## config.mk

```make
export PLATFORM = asap7
export DESIGN_NAME = ram_port_scheduler
export DESIGN_NICKNAME = d
export VERILOG_FILES = /design/src/rtl/cpu_types_pkg.sv /design/src/rtl/ram_port_scheduler.sv
export SDC_FILE = /design/constraint.sdc
export NUM_CORES = 1
export LEC_CHECK = 0
export BUFFER_PORTS_ARGS = -buffer_cell BUFx2_ASAP7_75t_R
export CAP_MARGIN = 30
export CELL_PAD_IN_SITES_DETAIL_PLACEMENT = 0
export CELL_PAD_IN_SITES_GLOBAL_PLACEMENT = 1
export CORE_MARGIN = 1
export CORE_UTILIZATION = 36
export CORNER = BC
export DETAILED_ROUTE_END_ITERATION = 8
export GPL_ROUTABILITY_DRIVEN = 0
export PLACE_DENSITY_LB_ADDON = 0.1
export RECOVER_POWER = 50
export SETUP_SLACK_MARGIN = 15.0
export SYNTH_ARGS = -nofsm -noshare
export SYNTH_HDL_FRONTEND = slang
export SYNTH_SLANG_ARGS = --single-unit
```

## constraint.sdc

```tcl
# times in ps, capacitances in fF
create_clock -name CLK -period 340 [get_ports CLK]
set_input_delay 34 -clock CLK [delete_from_list [all_inputs] [get_ports CLK]]
set_output_delay 34 -clock CLK [all_outputs]
set_load 2 [all_outputs]
```

## src/rtl/cpu_types_pkg.sv

```systemverilog
// Shared memory-controller types: RAM handshake state reported by the RAM model.
package cpu_types_pkg;

  typedef enum logic [1:0] {
    FREE   = 2'd0,
    BUSY   = 2'd1,
    ACCESS = 2'd2,
    ERROR  = 2'd3
  } ramstate_t;

endpackage

```

## src/rtl/ram_port_scheduler.sv

```systemverilog
// Single RAM port arbiter: coherent data requests win by default, per-core
// instruction fetches rotate round-robin, and a data streak limit bounds fetch starvation.
module ram_port_scheduler
  import cpu_types_pkg::*;
#(
  parameter int unsigned CPUS        = 2,
  parameter int unsigned MAX_DSTREAK = 4
) (
  input  logic                CLK,
  input  logic                nRST,
  input  logic                dREN,
  input  logic                dWEN,
  input  logic [31:0]         daddr,
  input  logic [31:0]         dstore,
  output logic                dwait,
  output logic [31:0]         dload,
  input  logic [CPUS-1:0]     iREN,
  input  logic [32*CPUS-1:0]  iaddr,
  output logic [CPUS-1:0]     iwait,
  output logic [31:0]         iload,
  output logic                ramREN,
  output logic                ramWEN,
  output logic [31:0]         ramaddr,
  output logic [31:0]         ramstore,
  input  logic [31:0]         ramload,
  input  ramstate_t           ramstate
);

  localparam int unsigned OW = (CPUS > 1) ? $clog2(CPUS) : 1;
  localparam int unsigned SW = OW + 1;
  localparam int unsigned DW = 4;
  localparam int unsigned AW = 32;
  localparam logic [DW-1:0] DSTREAK_MAX = DW'(MAX_DSTREAK);

  localparam logic [1:0] S_IDLE    = 2'd0;
  localparam logic [1:0] S_GRANT_D = 2'd1;
  localparam logic [1:0] S_GRANT_I = 2'd2;

  logic [1:0]    state_q,   state_d;
  logic [OW-1:0] owner_q,   owner_d;
  logic [OW-1:0] rr_q,      rr_d;
  logic [DW-1:0] dstreak_q, dstreak_d;
  logic          ren_q,     ren_d;
  logic          wen_q,     wen_d;
  logic [AW-1:0] addr_q,    addr_d;
  logic [AW-1:0] wdata_q,   wdata_d;

  logic            any_i;
  logic            d_req;
  logic            i_wins;
  logic            done;
  logic [CPUS-1:0] rot;
  logic [SW-1:0]   sum;
  logic [OW-1:0]   pick_idx;
  logic [OW-1:0]   rr_nxt;
  logic [AW-1:0]   pick_addr;

  assign any_i  = |iREN;
  assign d_req  = dREN | dWEN;
  assign i_wins = any_i && (!d_req || (dstreak_q == DSTREAK_MAX));
  assign done   = (ramstate == ACCESS);

  // Rotate requests so bit 0 is the core at rr; lowest set bit is the winner.
  always_comb begin
    rot      = CPUS'({iREN, iREN} >> rr_q);
    sum      = '0;
    pick_idx = '0;
    for (int i = int'(CPUS) - 1; i >= 0; i--) begin
      if (rot[i]) begin
        sum = {1'b0, rr_q} + SW'(i);
        if (sum >= SW'(CPUS)) sum = sum - SW'(CPUS);
        pick_idx = sum[OW-1:0];
      end
    end
    rr_nxt = (pick_idx == OW'(CPUS - 1)) ? '0 : pick_idx + 1'b1;
  end

  always_comb begin
    pick_addr = '0;
    for (int k = 0; k < int'(CPUS); k++) begin
      if (pick_idx == OW'(k)) pick_addr = iaddr[32*k +: 32];
    end
  end

  // Arbitration and grant-hold next-state logic.
  always_comb begin
    state_d   = state_q;
    owner_d   = owner_q;
    rr_d      = rr_q;
    dstreak_d = dstreak_q;
    ren_d     = ren_q;
    wen_d     = wen_q;
    addr_d    = addr_q;
    wdata_d   = wdata_q;
    case (state_q)
      S_IDLE: begin
        if (i_wins) begin
          state_d   = S_GRANT_I;
          owner_d   = pick_idx;
          rr_d      = rr_nxt;
          dstreak_d = '0;
          ren_d     = 1'b1;
          wen_d     = 1'b0;
          addr_d    = pick_addr;
        end else if (d_req) begin
          state_d = S_GRANT_D;
          ren_d   = ~dWEN;
          wen_d   = dWEN;
          addr_d  = daddr;
          if (dWEN) wdata_d = dstore;
          if (any_i) begin
            dstreak_d = (dstreak_q == {DW{1'b1}}) ? dstreak_q : dstreak_q + 4'd1;
          end else begin
            dstreak_d = '0;
          end
        end
      end
      S_GRANT_D, S_GRANT_I: begin
        if (done) begin
          state_d = S_IDLE;
          ren_d   = 1'b0;
          wen_d   = 1'b0;
        end
      end
      default: begin
        state_d = S_IDLE;
        ren_d   = 1'b0;
        wen_d   = 1'b0;
      end
    endcase
  end

  always_ff @(posedge CLK or negedge nRST) begin
    if (!nRST) begin
      state_q   <= S_IDLE;
      owner_q   <= '0;
      rr_q      <= '0;
      dstreak_q <= '0;
      ren_q     <= 1'b0;
      wen_q     <= 1'b0;
      addr_q    <= '0;
      wdata_q   <= '0;
    end else begin
      state_q   <= state_d;
      owner_q   <= owner_d;
      rr_q      <= rr_d;
      dstreak_q <= dstreak_d;
      ren_q     <= ren_d;
      wen_q     <= wen_d;
      addr_q    <= addr_d;
      wdata_q   <= wdata_d;
    end
  end

  assign ramREN   = ren_q;
  assign ramWEN   = wen_q;
  assign ramaddr  = addr_q;
  assign ramstore = wdata_q;
  assign dload    = ramload;
  assign iload    = ramload;
  assign dwait    = ~((state_q == S_GRANT_D) && done);

  // Release only the granted core, and only in the ACCESS cycle.
  always_comb begin
    iwait = '1;
    for (int k = 0; k < int'(CPUS); k++) begin
      if ((state_q == S_GRANT_I) && done && (owner_q == OW'(k))) iwait[k] = 1'b0;
    end
  end

endmodule
```

==> metrics <==
Min-Delay Path Class=input port to async pin; switching part of the total=37.7%; crit path capture type=register; Core Area=170 sq um; Detailed Routing Iterations Pass 1=4; status=finished clean; Simple-Gate Fraction of Synth Area=between 10% and 20%; M2 WL=a little under 600 um; initial DRC count=153; number of max-cap violations=0; internal power=1.16 mW; Layout area overhead=30.1%; Synth top area share=44.8%; PwrDens=between 20000 and 25000 nW/um^2; DR top layer=M6; Clock transition at path regs=between 15 and 20 ps; I/O Pins=301; Synth area leaders=DFFASRHQNx1 (45%), BUFx2 (10%), OA222x2 (8.1%); crit share post-route=about three quarters; XOR/XNOR Fraction of Synth Area=0%; Gate Count Post-Synth=454; Tightest Pin Transition=~160 ps; initial core utilization=36.8%; worst setup path endpoint=ramaddr[14]; Final nets=around 860; combinational share of power=between 40% and 50%; DR WL M3=~640 um; Crit-path slowest cell=OR3x1; footprint of the multi-input gates=approximately 24 sq um; Max stage delay on crit path=74 ps; M4 wire length=roughly 210 um; crit path from=dstreak_q[0]; CTS tree=done; Skew-Pair Late Insertion Delay=between 40 and 50 ps; PortBufs=204; hold violation count in the final report=0; Die Y=15.2 um; Routed Antenna Nets=0; Seq. cell area=about 28 sq um; area leader, netlist=DFFASRHQNx1; n_diodes=0; Area after DPL=roughly 77 sq um; H-tree depth=3; r2r startpoint=dstreak_q[0]; layout cell share with drive strength beyond 1=between 40 and 50%; die area=231 sq um; FP Rows=48; setup TNS=0 ps; CP arrival=285 ps; Synth cell types=30; DRC violations left=0; Detailed Place HPWL=around 1200 um; compound-gate portion of the synthesized area=24.8%; final instance area=around 80 sq um; gr ovfl total=0; Fin Hold WS=around 2.6 ps; Critical Path RT=373 ps; average size of a mapped cell=between 0.1 and 0.15 sq um; Switching Power=0.700 mW; worst flop-to-flop path endpoint=ramaddr[14]; Reg power frac=36.3%; DRT Wirelength=about 1600 um; Seq/Total Area, Yosys=between 40% and 50%; drt via density=about 6.5; relative slew slack=around 49%; Fillers=about 900; yosys warns=1; Tot GR Track Use=around 8.2%; CTS Root Cell=BUFx4; Final Skew=2.74 ps; Max Transition Viols Final=0; CTS Buf Count=9; Post-synth top cells=BUFx2 (88), DFFASRHQNx1 (74), INVx1 (74); Final Critical Period=~250 ps; clk sinks=74; Fmax=around 4.0 GHz; crit-path cells=NAND2x1 > OA31x2 > OR3x1 > OA222x2; Final setup viols=0; total power=between 1.5 and 2 mW; maximum clock insertion buffer count=2; async set-or-reset flop fraction in the synthesized netlist=100%; largest family of logic cells by synthesized area=compound AO/OA/AOI/OAI gates; Leakage=36.4 nW; post-synthesis adder-cell area fraction=0%; r2r setup slk=between 80 and 90 ps; critical path peak fanout=29; leading register cell type out of synthesis=DFFASRHQNx1; via count=5108; Placed Instances=approximately 740; largest net degree at the start of global routing=43; post-CTS setup repair buffer count=0; RSZ-0062 raised after global routing=no; clock group share of total power=between 10% and 20%; critical path type=register to register; Routed wire per std cell=around 2 um; peak supply drop=3.73 mV; Synth Cell Area=between 60 and 70 sq um; most common cell in the netlist=BUFx2; Die Width=roughly 15 um; flops & latches, synth=74; non-filler cells, final=790; vias in the first global route=between 4000 and 5000; Critical Path Source Type=register; R2R depth=4; first-pass GRT wire length=about 2400 um
[layout make-up]
| class | instances | share of cell area [%] |
|---|---|---|
| tie cells | 74 | 3.97 |
| multi-input cells | 208 | 29.2 |
| repair buffers | 248 | 22.4 |
| inverters | 74 | 3.97 |
| clock buffers | 16 | 2.52 |
| flip-flops and latches | 74 | 34.4 |
| well taps | 96 | 3.44 |
[critical path, delay by kind of cell (launching register included)]
family	cells	cell delay, ps
AO/OA/AOI/OAI	2	71
AND/OR/NAND/NOR	2	100
flip-flops	1	60
[metrics by stage]
step	worst slack [ps]	util (%)
after floorplan	145	-
after global placement	95.5	45.2
after detailed placement	95.2	45.2
after CTS	92.0	47.8
after global routing	84.0	47.9
final	88.0	47.9
[power by group through the flow]
stage	Clock [mW]	Sequential, mW	Combinational, mW
after global placement	0	0.681	0.919
after floorplan	0	0.664	0.705
after global routing	0.274	0.682	0.975
after CTS	0.263	0.674	0.934
final	0.257	0.674	0.927
after detailed placement	0	0.684	0.923
[layout by cell type, fill, tap and decap left out, drive strengths merged, types with 3 or more instances in the layout]
cell type,netlist,routed
BUF,97,264
INV,74,74
DFFASRHQN,74,74
TIEHI,1,74
NAND2,39,39
AO21,36,36
AND3,34,34
OAI22,32,32
OA222,29,29
OR3,6,6
OR4,4,4
OAI21,4,4
NOR2,4,4
AO222,3,3
[layer usage]
metal | up-vias | track usage, %
M1 | 1892 | -
M2 | 2652 | 17.9
M3 | 369 | 13.8
M4 | 163 | 4.81
M5 | 32 | 4.42
M6 | 0 | 0.279
M7 | - | 0
[how the worst min path moves through the flow]
stage               slack, ps         start      endpoint  cells past startpoint
global route              0.4      daddr[4]    ramaddr[4]                      2
detailed placement         39  ramstore[16]  ramstore[16]                      1
finish                      3          nRST  ramstore[14]                      1
CTS                       0.2     daddr[31]   ramaddr[31]                      2
floorplan                  17          nRST  dstreak_q[0]                      0
global placement           38  ramstore[18]  ramstore[18]                      1
[state kept, by name (all words and copies together) (netlist names)]
| register | count |
|---|---|
| ramaddr | 32 |
| ramstore | 32 |
| dstreak_q | 4 |
| state_q | 2 |
| owner_q | 1 |
| ramREN | 1 |
| ramWEN | 1 |
| rr_q | 1 |
[cells by family after synthesis]
kind of cell | count (synthesis)
buffers and inverters | 171
AO/OA/AOI/OAI | 116
AND/OR/NAND/NOR | 92
flip-flops | 74
other | 1
[repair_timing]
| action | 4_1_cts | 5_1_grt |
|---|---|---|
| endpoints found under the hold margin | 32 | 3 |
| hold buffers | 32 | 3 |
| gates resized for setup | 0 | 0 |
Power figures use the tool's default switching activity.
